**src/rtl/mc_controller.sv**
```systemverilog
// Multicycle MIPS-subset control FSM (Moore), one state per cycle; FETCH/MEMRD/MEMWR stall on mem_ready_i low
// and abort to FETCH with bus_err_o after TIMEOUT_CYCLES waits. Define MC_CTRL_LUI_EN to add the LUIEX state.
module mc_controller #(
    parameter int unsigned TIMEOUT_CYCLES = 16
) (
    input  logic       clk_i,
    input  logic       reset_ni,
    input  logic [5:0] opcode_i6,
    input  logic [5:0] funct_i6,
    input  logic       zero_i,
    input  logic       mem_ready_i,
    output logic       mem_req_o,
    output logic       iord_o,
    output logic       mem_write_o,
    output logic       ir_write_o,
    output logic       pc_write_o,
    output logic       branch_o,
    output logic       reg_write_o,
    output logic       reg_dst_o,
    output logic       mem_to_reg_o,
    output logic       alu_src_a_o,
    output logic [1:0] alu_src_b_o2,
    output logic [1:0] pc_src_o2,
    output logic [3:0] alu_control_o4,
    output logic       imm_ext_type_o,
    output logic       alu_skip_o,
    output logic [3:0] state_o4,
    output logic       illegal_o,
    output logic       bus_err_o
);

    typedef enum logic [3:0] {
        FETCH  = 4'd0,
        DECODE = 4'd1,
        MEMADR = 4'd2,
        MEMRD  = 4'd3,
        MEMWB  = 4'd4,
        MEMWR  = 4'd5,
        EXEC   = 4'd6,
        ALUWB  = 4'd7,
        BEQ    = 4'd8,
        ADDIEX = 4'd9,
        ADDIWB = 4'd10,
        JUMP   = 4'd11,
        LUIEX  = 4'd12
    } state_t;

    localparam logic [5:0] OP_RTYPE = 6'b000000;
    localparam logic [5:0] OP_J     = 6'b000010;
    localparam logic [5:0] OP_BEQ   = 6'b000100;
    localparam logic [5:0] OP_ADDI  = 6'b001000;
    localparam logic [5:0] OP_LW    = 6'b100011;
    localparam logic [5:0] OP_SW    = 6'b101011;
`ifdef MC_CTRL_LUI_EN
    localparam logic [5:0] OP_LUI   = 6'b001111;
`endif

    localparam logic [3:0] ALU_AND = 4'b0000;
    localparam logic [3:0] ALU_OR  = 4'b0001;
    localparam logic [3:0] ALU_ADD = 4'b0010;
    localparam logic [3:0] ALU_SUB = 4'b0110;
    localparam logic [3:0] ALU_SLT = 4'b0111;

    localparam int unsigned WW = (TIMEOUT_CYCLES > 1) ? $clog2(TIMEOUT_CYCLES) : 1;
    localparam logic [WW-1:0] WAIT_LAST = WW'(TIMEOUT_CYCLES - 1);

    state_t        state_q, state_d;
    logic [WW-1:0] wcnt_q, wcnt_d;
    logic          illegal_q, illegal_d;
    logic          bus_err_q, bus_err_d;
    logic          waiting, timeout;
    logic          funct_ok;
    logic [3:0]    funct_alu;

    // Branch condition is resolved in the datapath from branch_o and the ALU zero flag.
    logic unused_zero;
    assign unused_zero = zero_i;

    always_comb begin
        funct_ok  = 1'b1;
        funct_alu = 4'b0000;
        case (funct_i6)
            6'b100000: funct_alu = ALU_ADD;
            6'b100010: funct_alu = ALU_SUB;
            6'b100100: funct_alu = ALU_AND;
            6'b100101: funct_alu = ALU_OR;
            6'b101010: funct_alu = ALU_SLT;
            default:   funct_ok  = 1'b0;
        endcase
    end

    always_ff @(posedge clk_i or negedge reset_ni) begin
        if (!reset_ni) begin
            state_q   <= FETCH;
            wcnt_q    <= '0;
            illegal_q <= 1'b0;
            bus_err_q <= 1'b0;
        end else begin
            state_q   <= state_d;
            wcnt_q    <= wcnt_d;
            illegal_q <= illegal_d;
            bus_err_q <= bus_err_d;
        end
    end

    always_comb begin
        state_d   = state_q;
        illegal_d = 1'b0;
        bus_err_d = 1'b0;
        waiting   = ((state_q == FETCH) || (state_q == MEMRD) || (state_q == MEMWR)) && !mem_ready_i;
        timeout   = waiting && (wcnt_q == WAIT_LAST);
        case (state_q)
            FETCH:  if (mem_ready_i) state_d = DECODE;
            DECODE: begin
                case (opcode_i6)
                    OP_LW, OP_SW: state_d = MEMADR;
                    OP_RTYPE:     state_d = EXEC;
                    OP_BEQ:       state_d = BEQ;
                    OP_ADDI:      state_d = ADDIEX;
                    OP_J:         state_d = JUMP;
`ifdef MC_CTRL_LUI_EN
                    OP_LUI:       state_d = LUIEX;
`endif
                    default: begin
                        state_d   = FETCH;
                        illegal_d = 1'b1;
                    end
                endcase
            end
            MEMADR: state_d = (opcode_i6 == OP_LW) ? MEMRD : MEMWR;
            MEMRD:  if (mem_ready_i) state_d = MEMWB;
            MEMWR:  if (mem_ready_i) state_d = FETCH;
            EXEC: begin
                if (funct_ok) begin
                    state_d = ALUWB;
                end else begin
                    state_d   = FETCH;
                    illegal_d = 1'b1;
                end
            end
            ADDIEX: state_d = ADDIWB;
            default: state_d = FETCH;
        endcase
        if (timeout) begin
            state_d   = FETCH;
            bus_err_d = 1'b1;
        end
        // A FETCH timeout stays in FETCH, so the count restarts explicitly.
        if (timeout || (state_d != state_q)) begin
            wcnt_d = '0;
        end else if (waiting) begin
            wcnt_d = wcnt_q + WW'(1);
        end else begin
            wcnt_d = wcnt_q;
        end
    end

    always_comb begin
        mem_req_o      = 1'b0;
        iord_o         = 1'b0;
        mem_write_o    = 1'b0;
        ir_write_o     = 1'b0;
        pc_write_o     = 1'b0;
        branch_o       = 1'b0;
        reg_write_o    = 1'b0;
        reg_dst_o      = 1'b0;
        mem_to_reg_o   = 1'b0;
        alu_src_a_o    = 1'b0;
        alu_src_b_o2   = 2'b00;
        pc_src_o2      = 2'b00;
        alu_control_o4 = 4'b0000;
        imm_ext_type_o = 1'b0;
        alu_skip_o     = 1'b0;
        case (state_q)
            FETCH: begin
                mem_req_o      = 1'b1;
                alu_src_b_o2   = 2'b01;
                alu_control_o4 = ALU_ADD;
                // Reset sits in FETCH, so the strobes must also be masked by reset_ni.
                ir_write_o     = mem_ready_i & reset_ni;
                pc_write_o     = mem_ready_i & reset_ni;
            end
            DECODE: begin
                alu_src_b_o2   = 2'b11;
                alu_control_o4 = ALU_ADD;
            end
            MEMADR, ADDIEX: begin
                alu_src_a_o    = 1'b1;
                alu_src_b_o2   = 2'b10;
                alu_control_o4 = ALU_ADD;
            end
            MEMRD: begin
                mem_req_o = 1'b1;
                iord_o    = 1'b1;
            end
            MEMWR: begin
                mem_req_o   = 1'b1;
                iord_o      = 1'b1;
                mem_write_o = mem_ready_i;
            end
            MEMWB: begin
                reg_write_o  = 1'b1;
                mem_to_reg_o = 1'b1;
            end
            EXEC: begin
                alu_src_a_o    = 1'b1;
                alu_control_o4 = funct_alu;
            end
            ALUWB: begin
                reg_write_o = 1'b1;
                reg_dst_o   = 1'b1;
            end
            BEQ: begin
                alu_src_a_o    = 1'b1;
                alu_control_o4 = ALU_SUB;
                branch_o       = 1'b1;
                pc_src_o2      = 2'b01;
            end
            ADDIWB: reg_write_o = 1'b1;
            JUMP: begin
                pc_write_o = 1'b1;
                pc_src_o2  = 2'b10;
            end
`ifdef MC_CTRL_LUI_EN
            LUIEX: begin
                imm_ext_type_o = 1'b1;
                alu_skip_o     = 1'b1;
                reg_write_o    = 1'b1;
            end
`endif
            default: ;
        endcase
    end

    assign state_o4  = state_q;
    assign illegal_o = illegal_q;
    assign bus_err_o = bus_err_q;

endmodule

```
**config.mk**
```make
export PLATFORM = asap7
export DESIGN_NAME = mc_controller
export DESIGN_NICKNAME = d
export VERILOG_FILES = /design/src/rtl/mc_controller.sv
export SDC_FILE = /design/constraint.sdc
export NUM_CORES = 1
export LEC_CHECK = 0
export BUFFER_PORTS_ARGS = -buffer_cell BUFx2_ASAP7_75t_R
export CAP_MARGIN = 20
export CORE_MARGIN = 1
export CORE_UTILIZATION = 49
export CORNER = TC
export CTS_BUF_LIST = BUFx16f_ASAP7_75t_R
export DETAILED_ROUTE_END_ITERATION = 8
export GPL_ROUTABILITY_DRIVEN = 0
export GPL_TIMING_DRIVEN = 0
export PLACE_DENSITY = 0.78
export SETUP_SLACK_MARGIN = 50.0
export SYNTH_ARGS = -nofsm -noshare
export SYNTH_HDL_FRONTEND = slang
export SYNTH_SLANG_ARGS = --single-unit
```
**constraint.sdc**
```tcl
# times in ps, capacitances in fF
create_clock -name clk_i -period 360 [get_ports clk_i]
set_clock_uncertainty 15 [all_clocks]
set_input_delay 0 -clock clk_i [delete_from_list [all_inputs] [get_ports clk_i]]
set_output_delay 0 -clock clk_i [all_outputs]
set_load 0.5 [all_outputs]
```
==> run_results.csv, run 1 <==
group,metric,value,unit
synth,synth_cells,129,
timing,period_needed,315.1,ps
placement,place_ws,25.62,ps
layout,diodes,0,
layout,syn2layout_area_growth,42.36,%
clock_tree,tritoncts,"done",
setup_path,rr_startpoint,"state_o4[1]",
setup_path,crit_required,360,ps
drt,drt.antenna.violating_nets,0,
floorplan,die-area,59.04,sq um
synth,synth.most_common_cell,"AND3x1",
drt,drtIter0Drc,55,
placement,place_inst,216,
synth,synth_top_area_share,23.94,%
drt,vias,1479,
placement,placed_area,20.11,sq um
drt,wl_per_cell,1.532,um
synth,yosys-top-cells-count,"AND3x1, INVx1, AO21x1, BUFx2, DFFASRHQNx1",
timing,fin_crit_sh,87.53,%
setup_path,worstPathMaxFanout,4,
floorplan,start_util,52.21,%
floorplan,num_rows,20,
power,p_per_area,7657,nW/um^2
timing,tightest_slew,62.08,ps
clock_tree,clk_latency,35,ps
layout,stdcell_count,235,
timing,rsz0062_at_grt,"true",
timing,hold_viol,0,
timing,setup_ws,44.90,ps
floorplan,die_x,7.684,um
floorplan,ios,42,
layout,stdcell_area,22.54,sq um
floorplan,die_y,7.684,um
global_routing,grt_pass1_vias,1401,
clock_tree,ctsHtreeMaxLevel,1,
layout,final_util,74.33,%
timing,setup_viol,0,
setup_path,worstRegToRegCells,7,
setup_path,worstReg2RegEnd,"wcnt_q[1]",
drt,viasPerCell,6.294,
setup_path,rrSetupSlack,45,ps
floorplan,fp.coreArea,30.33,sq um
synth,ys_seq_area_share,23.94,%
setup_path,crit_start,"state_o4[1]",
global_routing,track_usage,7.783,%
synth,synth_top_area_cell,"DFFASRHQNx1",
setup_path,start_kind,"flop",
setup_path,crit_type,"reg2reg",
power,leakagePower,0.02176,uW
timing,maxSlewHeadroom,80.60,%
synth,ys_types,35,
placement,dp_hpwl,279.3,um
synth,synth-async-reset-ratio,100.0,%
synth,netlist_area,15.83,sq um
drt,drc,0,
placement,io_buffers,36,
clock_tree,cts_sinks,10,
status,outcome,"completed",
min_path,min_path_type,"in2async",
setup_path,worst_setup_path_end_kind,"flop",
setup_path,arrival,316,ps
synth,synth.avg_cell_area,0.1227,sq um
flow_run,maxCapViolations,0,
synth,yosys_warnings,1,
synth,yosys_register_bits,10,
clock_tree,cts_buffer_depth,2,
global_routing,grt_pass1_wl,605,um
timing,slew_violations,0,
power,peakVddDrop,7.876,mV
global_routing,grt_max_degree,11,
timing,fmax,3174,MHz
layout,drive_above_1_share,48.72,%
clock_tree,numCtsBuffers,3,
layout,nets,212,
clock_tree,clk_pin_slew_worst_paths,8,ps
synth,ys.flop_type,"DFFASRHQNx1",
timing,fin_tns_setup,0,ps
drt,routed_wl,360,um
synth,synthTopCellsByArea,"DFFASRHQNx1, AND3x1, AO21x1",
drt,drt_first_pass_iters,3,
global_routing,grt_overflow_total,0,
clock_tree,cts-root-buf,"BUFx16f",
==> layout make-up <==
cell class | instances | area, sq um
clock buffers | 3 | 0.9623
clock inverters | 1 | 0.05832
flip-flops and latches | 10 | 3.791
tie cells | 13 | 0.5686
well taps | 40 | 1.166
multi-input cells | 90 | 10.06
repair buffers | 51 | 4.010
inverters | 15 | 0.8456
fillers | 169 | 7.786
plain buffers | 12 | 1.079
==> cells in the final DEF, fill, tap and decap left out, types with 2 or more instances in the layout <==
| cell type | n |
|---|---|
| AND2x2 | 4 |
| BUFx6f | 2 |
| TIEHIx1 | 10 |
| OR4x1 | 2 |
| AO21x1 | 11 |
| OA211x2 | 3 |
| XOR2x2 | 3 |
| BUFx2 | 47 |
| AND3x1 | 16 |
| AOI21x1 | 2 |
| OAI21x1 | 2 |
| XNOR2x2 | 2 |
| AND5x2 | 2 |
| BUFx16f | 3 |
| NAND2x1 | 5 |
| DFFASRHQNx1 | 10 |
| NOR2x1 | 5 |
| OA21x2 | 4 |
| AOI211x1 | 2 |
| OR2x2 | 2 |
| INVx1 | 13 |
| TIELOx1 | 3 |
| AND4x2 | 3 |
| BUFx3 | 13 |
| OR3x1 | 4 |
| AND4x1 | 6 |
| AO32x1 | 4 |
==> worst max-delay path by stage <==
stage | end | slack, ps | cells after the start
finish | wcnt_q[1] | 45 | 7
floorplan | wcnt_q[1] | 47 | 6
CTS | wcnt_q[1] | 46 | 7
detailed placement | wcnt_q[1] | 26 | 6
global route | wcnt_q[1] | 38 | 7
global placement | wcnt_q[1] | 28 | 6
==> per-layer routing <==
layer	vias to the layer above	wire length [um]	GRT usage (%)
M6	0	0	0
M2	792	125	16.52
M3	89	186	15.86
M4	20	33	2.968
M7	-	0	0
M1	578	-	-
M5	0	15	2.597
==> cell families (layout without fill, tap and decap cells) <==
group	after synthesis	in the layout	share of synthesized area [%]
AO/OA/AOI/OAI	32	32	23.66
AND/OR/NAND/NOR	52	52	33.61
flip-flops	10	10	23.94
XOR/XNOR	6	6	6.169
other	2	13	0.5525
buffers and inverters	27	82	12.06
==> flip-flops by register name (all words and copies together), names as in the netlist <==
name	count
bus_err_o	1
wcnt_q	4
illegal_o	1
state_o4	4
==> critical path, cell delays in order (launching register included) <==
cell	delay, ps
DFFASRHQNx1	58
BUFx12	33
INVx11	9
AND4x1	37
AND5x2	40
OA31x2	33
XNOR2x1	28
AND4x2	39
==> power by group <==
part / switching, uW / internal (uW) / total (uW) / leakage (uW)
Sequential: 4.53 / 29.3 / 33.8 / 0.00151
Clock: 16.9 / 58.2 / 75.1 / 0.00159
Combinational: 29.6 / 34.1 / 63.7 / 0.0187
Total: 51.1 / 122 / 173 / 0.0218
==> what timing repair did <==
action / CTS / global route
endpoints found under the hold margin: 10 / 0
pin swaps: 4 / 0
gates cloned: 0 / 0
resized for setup: 4 / 1
setup endpoints to repair: 4 / 4
hold buffers: 3 / 0
setup buffers: 11 / 1
==> metrics by stage <==
step	power [uW]	hold WS, ps
CTS	172.4	2.472
finish	172.6	1.786
detailed placement	91.85	-11.13
global route	177.1	5.106
floorplan	76.55	-36.16
global placement	90.77	-11.42
Note: power is estimated with default switching activity, not from simulation.
==> inputs of run 2 (changes only) <==
- CTS_CLUSTER_SIZE: default -> 12
- SETUP_SLACK_MARGIN: 50.0 -> default
==> run 2 against run 1 <==
First-iteration DRC count down 5.5%. Hold slack better by 1.6 ps. Final area down 5.3%. Utilization down 3.9 points. Critical endpoint is now wcnt_q[2]. Highest routed layer unchanged.
==> run_results.csv, run 2 (same netlist as run 1, synthesis figures left out) <==
group,metric,value,unit
status,outcome,"completed",
setup_path,worstRegToRegCells,6,
layout,nets,200,
setup_path,start_kind,"flop",
floorplan,fp.coreArea,30.33,sq um
drt,vias,1395,
setup_path,rrSetupSlack,11,ps
drt,drtIter0Drc,52,
layout,stdcell_area,21.35,sq um
layout,layout_commonest_cell,"BUFx2",
setup_path,worst_setup_path_end_kind,"flop",
global_routing,grt_overflow_total,0,
placement,dp_hpwl,285.9,um
power,peakVddDrop,7.314,mV
clock_tree,numCtsBuffers,3,
floorplan,die_x,7.684,um
floorplan,start_util,52.21,%
layout,fillers,186,
timing,slew_violations,0,
setup_path,worstReg2RegEnd,"wcnt_q[2]",
timing,fin_tns_setup,0,ps
clock_tree,cts_sinks,10,
floorplan,die-area,59.04,sq um
drt,viasPerCell,6.256,
timing,setup_viol,0,
drt,routed_wl,349,um
layout,syn2layout_area_growth,34.81,%
timing,hold_viol,0,
setup_path,worstPathCellList,"INVx4 -> AND4x1 -> AND5x2 -> OA31x2 -> XNOR2x1 -> AND5x2",
drt,drt_first_pass_iters,3,
min_path,min_path_type,"in2async",
clock_tree,cts_buffer_depth,2,
setup_path,cpMostUsedCell,"AND5x2",
flow_run,maxCapViolations,0,
layout,drive_above_1_share,44.81,%
global_routing,grt_pass1_wl,575,um
clock_tree,clk_pin_slew_worst_paths,8,ps
floorplan,die_y,7.684,um
drt,wl_per_cell,1.565,um
setup_path,arrival,350,ps
global_routing,track_usage,7.398,%
drt,wl_m3,179,um
power,p_per_area,7837,nW/um^2
setup_path,rr_startpoint,"state_o4[2]",
timing,fin_crit_sh,96.97,%
clock_tree,tritoncts,"done",
global_routing,grt_pass1_vias,1337,
timing,tightest_slew,71.18,ps
power,leakagePower,0.01907,uW
placement,io_buffers,36,
floorplan,num_rows,20,
clock_tree,clk_latency,34,ps
setup_path,crit_required,361,ps
floorplan,ios,42,
drt,drc,0,
drt,wl_m4,38,um
global_routing,grt_max_degree,11,
setup_path,worst_path_max_delay_cell,"DFFASRHQNx1",
clock_tree,cts_resized,0,
timing,rsz0062_at_grt,"false",
clock_tree,ctsHtreeMaxLevel,1,
layout,mostFrequentLayoutCells,"BUFx2, AND3x1, INVx1, AO21x1",
layout,diodes,0,
drt,drt.antenna.violating_nets,0,
setup_path,critPathMaxStageDelay,83,ps
timing,period_needed,349.1,ps
setup_path,worstPathMaxFanout,8,
timing,maxSlewHeadroom,77.76,%
placement,placed_area,20.11,sq um
clock_tree,cts-root-buf,"BUFx16f",
drt,wl_m2,116,um
setup_path,crit_type,"reg2reg",
timing,fmax,2865,MHz
==> run 2: cell count changes in the layout (fill, tap and decap cells not counted) <==
cell / delta
BUFx2: +3
BUFx6f: -2
BUFx12: -1
BUFx12f: +1
AND4x2: -1
AND4x1: +1
BUFx3: -13
==> run 2: final cells by class <==
cell class | instances | area (sq um) | area share (%)
Clock inverter | 1 | 0.05832 | 0.2732
Clock buffer | 3 | 0.9623 | 4.508
Multi-Input combinational cell | 90 | 10.05 | 47.06
Sequential cell | 10 | 3.791 | 17.76
Tie cell | 13 | 0.5686 | 2.664
Inverter | 15 | 0.8456 | 3.962
Timing Repair Buffer | 39 | 2.843 | 13.32
Buffer | 12 | 1.064 | 4.986
Tap cell | 40 | 1.166 | 5.464
==> run 2: worst max-delay path: cells and delay by family, from the launching register on <==
family          cells  cell delay (ps)
xor+xnor            1               28
flops               1               83
simple gates        3              137
buf+inv             1               25
compound gates      1               38
==> run 2: timing repair <==
action                                  CTS  global route
hold buffers                              3             0
setup buffers                             0             0
hold endpoints to repair                 10             0
endpoints found under the setup margin    0             0
==> run 2: routing by layer <==
| metal | vias up | global-route usage (%) | part of all wire [%] |
|---|---|---|---|
| M3 | 85 | 15.22 | 51 |
| M1 | 554 | - | - |
| M7 | - | 0 | 0 |
| M4 | 19 | 4.028 | 11 |
| M6 | 0 | 0 | 0 |
| M5 | 0 | 2.165 | 4.0 |
| M2 | 737 | 14.69 | 33 |
==> run 2: worst max-delay path by stage <==
| stage | cells after the start | startpoint | to | slack [ps] |
|---|---|---|---|---|
| CTS | 6 | state_o4[2] | wcnt_q[2] | 12 |
| detailed placement | 6 | state_o4[2] | wcnt_q[2] | 12 |
| global placement | 6 | state_o4[2] | wcnt_q[2] | 16 |
| finish | 6 | state_o4[2] | wcnt_q[2] | 11 |
| floorplan | 6 | state_o4[2] | wcnt_q[2] | 31 |
| global route | 6 | state_o4[2] | wcnt_q[2] | 3 |
==> run 2: power by group <==
group | internal (uW) | leakage, uW | total (uW) | switching [uW]
clock | 58.2 | 0.00159 | 74.8 | 16.6
sequential | 29.3 | 0.00151 | 34.9 | 5.56
combinational | 29.9 | 0.0160 | 57.6 | 27.7
==> run 2: through the flow <==
step / util (%) / worst slack, ps / hold slack, ps / instances / total power (uW)
2_1_floorplan: - / 31.39 / -36.16 / 140 / 76.53
3_3_place_gp: 66.30 / 15.82 / -11.41 / 216 / 90.76
3_5_place_dp: 66.30 / 11.52 / -11.00 / 216 / 91.81
4_1_cts: 70.38 / 12.23 / 2.948 / 223 / 167.6
5_1_grt: 70.38 / 3.422 / 4.696 / 223 / 172.4
6_report: 70.38 / 10.93 / 3.361 / 223 / 167.3
==> inputs of run 3 (changes only) <==
- CELL_PAD_IN_SITES_DETAIL_PLACEMENT: default -> 2
- CELL_PAD_IN_SITES_GLOBAL_PLACEMENT: default -> 2
- CORE_UTILIZATION: 49 -> 31
- PLACE_DENSITY: 0.78 -> default
- PLACE_DENSITY_LB_ADDON: default -> 0.1
==> run 3 against run 2 <==
Die area rose by 42%. Setup slack got worse by 1.2 ps. Routed wire length rose by 19%. Utilization fell by 27 points. Register-to-register slack barely moved. Non-clock buffer count did not move. Final cell count rose by 4.9%. Hold slack got worse by 0.78 ps. Critical path depth did not move. Sequential share of layout area fell by 0.24 points. Count of clock-buffer cells in the layout did not move. Critical path type unchanged. Largest cell class unchanged.
==> run_results.csv, run 3 (same netlist as run 1, synthesis figures left out) <==
group,metric,value,unit
timing,maxSlewHeadroom,77.91,%
floorplan,num_rows,26,
placement,io_buffers,36,
global_routing,grt_pass1_wl,676,um
timing,fin_crit_sh,97.30,%
setup_path,worst_setup_path_end_kind,"flop",
timing,hold_viol,0,
clock_tree,tritoncts,"done",
drt,vias,1399,
timing,fmax,2855,MHz
drt,drc,0,
drt,wl_m2,165,um
drt,drt_first_pass_iters,2,
layout,register_area,3.791,sq um
setup_path,crit_type,"reg2reg",
timing,rsz0062_at_grt,"false",
flow_run,maxCapViolations,0,
power,peakVddDrop,1.761,mV
global_routing,grt_max_degree,11,
global_routing,grt_pass1_vias,1436,
timing,fin_hold_ws,2.583,ps
setup_path,worstPathMaxFanout,8,
floorplan,start_util,31.89,%
drt,top_layer,"M5",
setup_path,rrSetupSlack,10,ps
status,outcome,"completed",
clock_tree,cts-root-buf,"BUFx16f",
placement,dp_hpwl,340.1,um
drt,drt.antenna.violating_nets,0,
layout,syn2layout_area_growth,36.65,%
layout,drive_above_1_share,44.51,%
setup_path,worstReg2RegEnd,"wcnt_q[2]",
setup_path,worstRegToRegCells,6,
timing,slew_violations,0,
drt,wl_m4,25,um
clock_tree,numCtsBuffers,3,
placement,place_ws,11.29,ps
layout,fillers,349,
setup_path,arrival,351,ps
layout,mostFrequentLayoutCells,"BUFx2, AND3x1, INVx1, AO21x1",
global_routing,grt_overflow_total,0,
timing,fin_tns_setup,0,ps
floorplan,die_y,9.146,um
clock_tree,ctsHtreeMaxLevel,1,
layout,multi_input_area,10.05,sq um
drt,wl_m3,214,um
clock_tree,cts_buffer_depth,2,
floorplan,die_x,9.146,um
power,leakagePower,0.01902,uW
floorplan,die-area,83.65,sq um
layout,nets,200,
drt,wl_per_cell,1.782,um
timing,setup_ws,9.706,ps
floorplan,fp.coreArea,49.66,sq um
drt,drtIter0Drc,29,
layout,final_util,43.57,%
timing,setup_viol,0,
timing,period_needed,350.3,ps
global_routing,track_usage,6.157,%
layout,diodes,0,
power,p_per_area,7659,nW/um^2
timing,tightest_slew,70.68,ps
setup_path,rr_startpoint,"state_o4[2]",
drt,viasPerCell,5.979,
min_path,min_path_type,"in2async",
layout,layout_commonest_cell,"BUFx2",
drt,routed_wl,417,um
setup_path,crit_required,360,ps
clock_tree,cts_sinks,10,
floorplan,ios,42,
clock_tree,cts_setup_buffers,0,
clock_tree,clk_pin_slew_worst_paths,8,ps
setup_path,start_kind,"flop",
clock_tree,clk_latency,34,ps
run 3: what timing repair did:
| action | in CTS | in global routing |
|---|---|---|
| hold buffers | 3 | 0 |
| resized for setup | 0 | 0 |
| endpoints found under the hold margin | 10 | 0 |
run 3: per-layer routing:
metal | vias up | global-route usage [%]
M5 | 0 | 1.652
M6 | 0 | 0
M1 | 553 | -
M4 | 23 | 2.347
M2 | 759 | 12.54
M7 | - | 0
M3 | 64 | 13.10
run 3: through the flow:
stage | total power [uW] | instances | area (sq um)
finish | 165.7 | 234 | 21.64
global route | 171.1 | 234 | 21.64
CTS | 166.7 | 234 | 21.64
detailed placement | 92.86 | 228 | 20.46
global placement | 91.88 | 228 | 20.46
floorplan | 76.53 | 140 | 16.32
run 3: worst max path at each step:
stage / from / to / cells after the start
2_1_floorplan: state_o4[2] / wcnt_q[2] / 6
3_3_place_gp: state_o4[2] / wcnt_q[2] / 6
3_5_place_dp: state_o4[2] / wcnt_q[2] / 6
4_1_cts: state_o4[2] / wcnt_q[2] / 6
5_1_grt: state_o4[2] / wcnt_q[2] / 6
6_report: state_o4[2] / wcnt_q[2] / 6
run 3: final cells by class:
cell class	count	area share (%)
repair buffers	39	13.14
plain buffers	12	4.919
tie cells	13	2.628
clock buffers	3	4.447
multi-input cells	90	46.43
well taps	52	7.008
inverters	15	3.908
flip-flops and latches	10	17.52
run 3: worst max-delay path, cell delays in order (launching register included):
cell         delay (ps)
DFFASRHQNx1          83
INVx4                25
AND4x1               43
AND5x2               50
OA31x2               38
XNOR2x1              29
AND5x2               45
run 3: where the power goes:
part / leakage [uW] / internal (uW) / switching, uW / total, uW
registers: 0.00151 / 29.3 / 5.69 / 35.0
logic: 0.0160 / 29.9 / 28.2 / 58.1
clock network: 0.00153 / 57.4 / 15.2 / 72.6
total: 0.0190 / 117 / 49.1 / 166
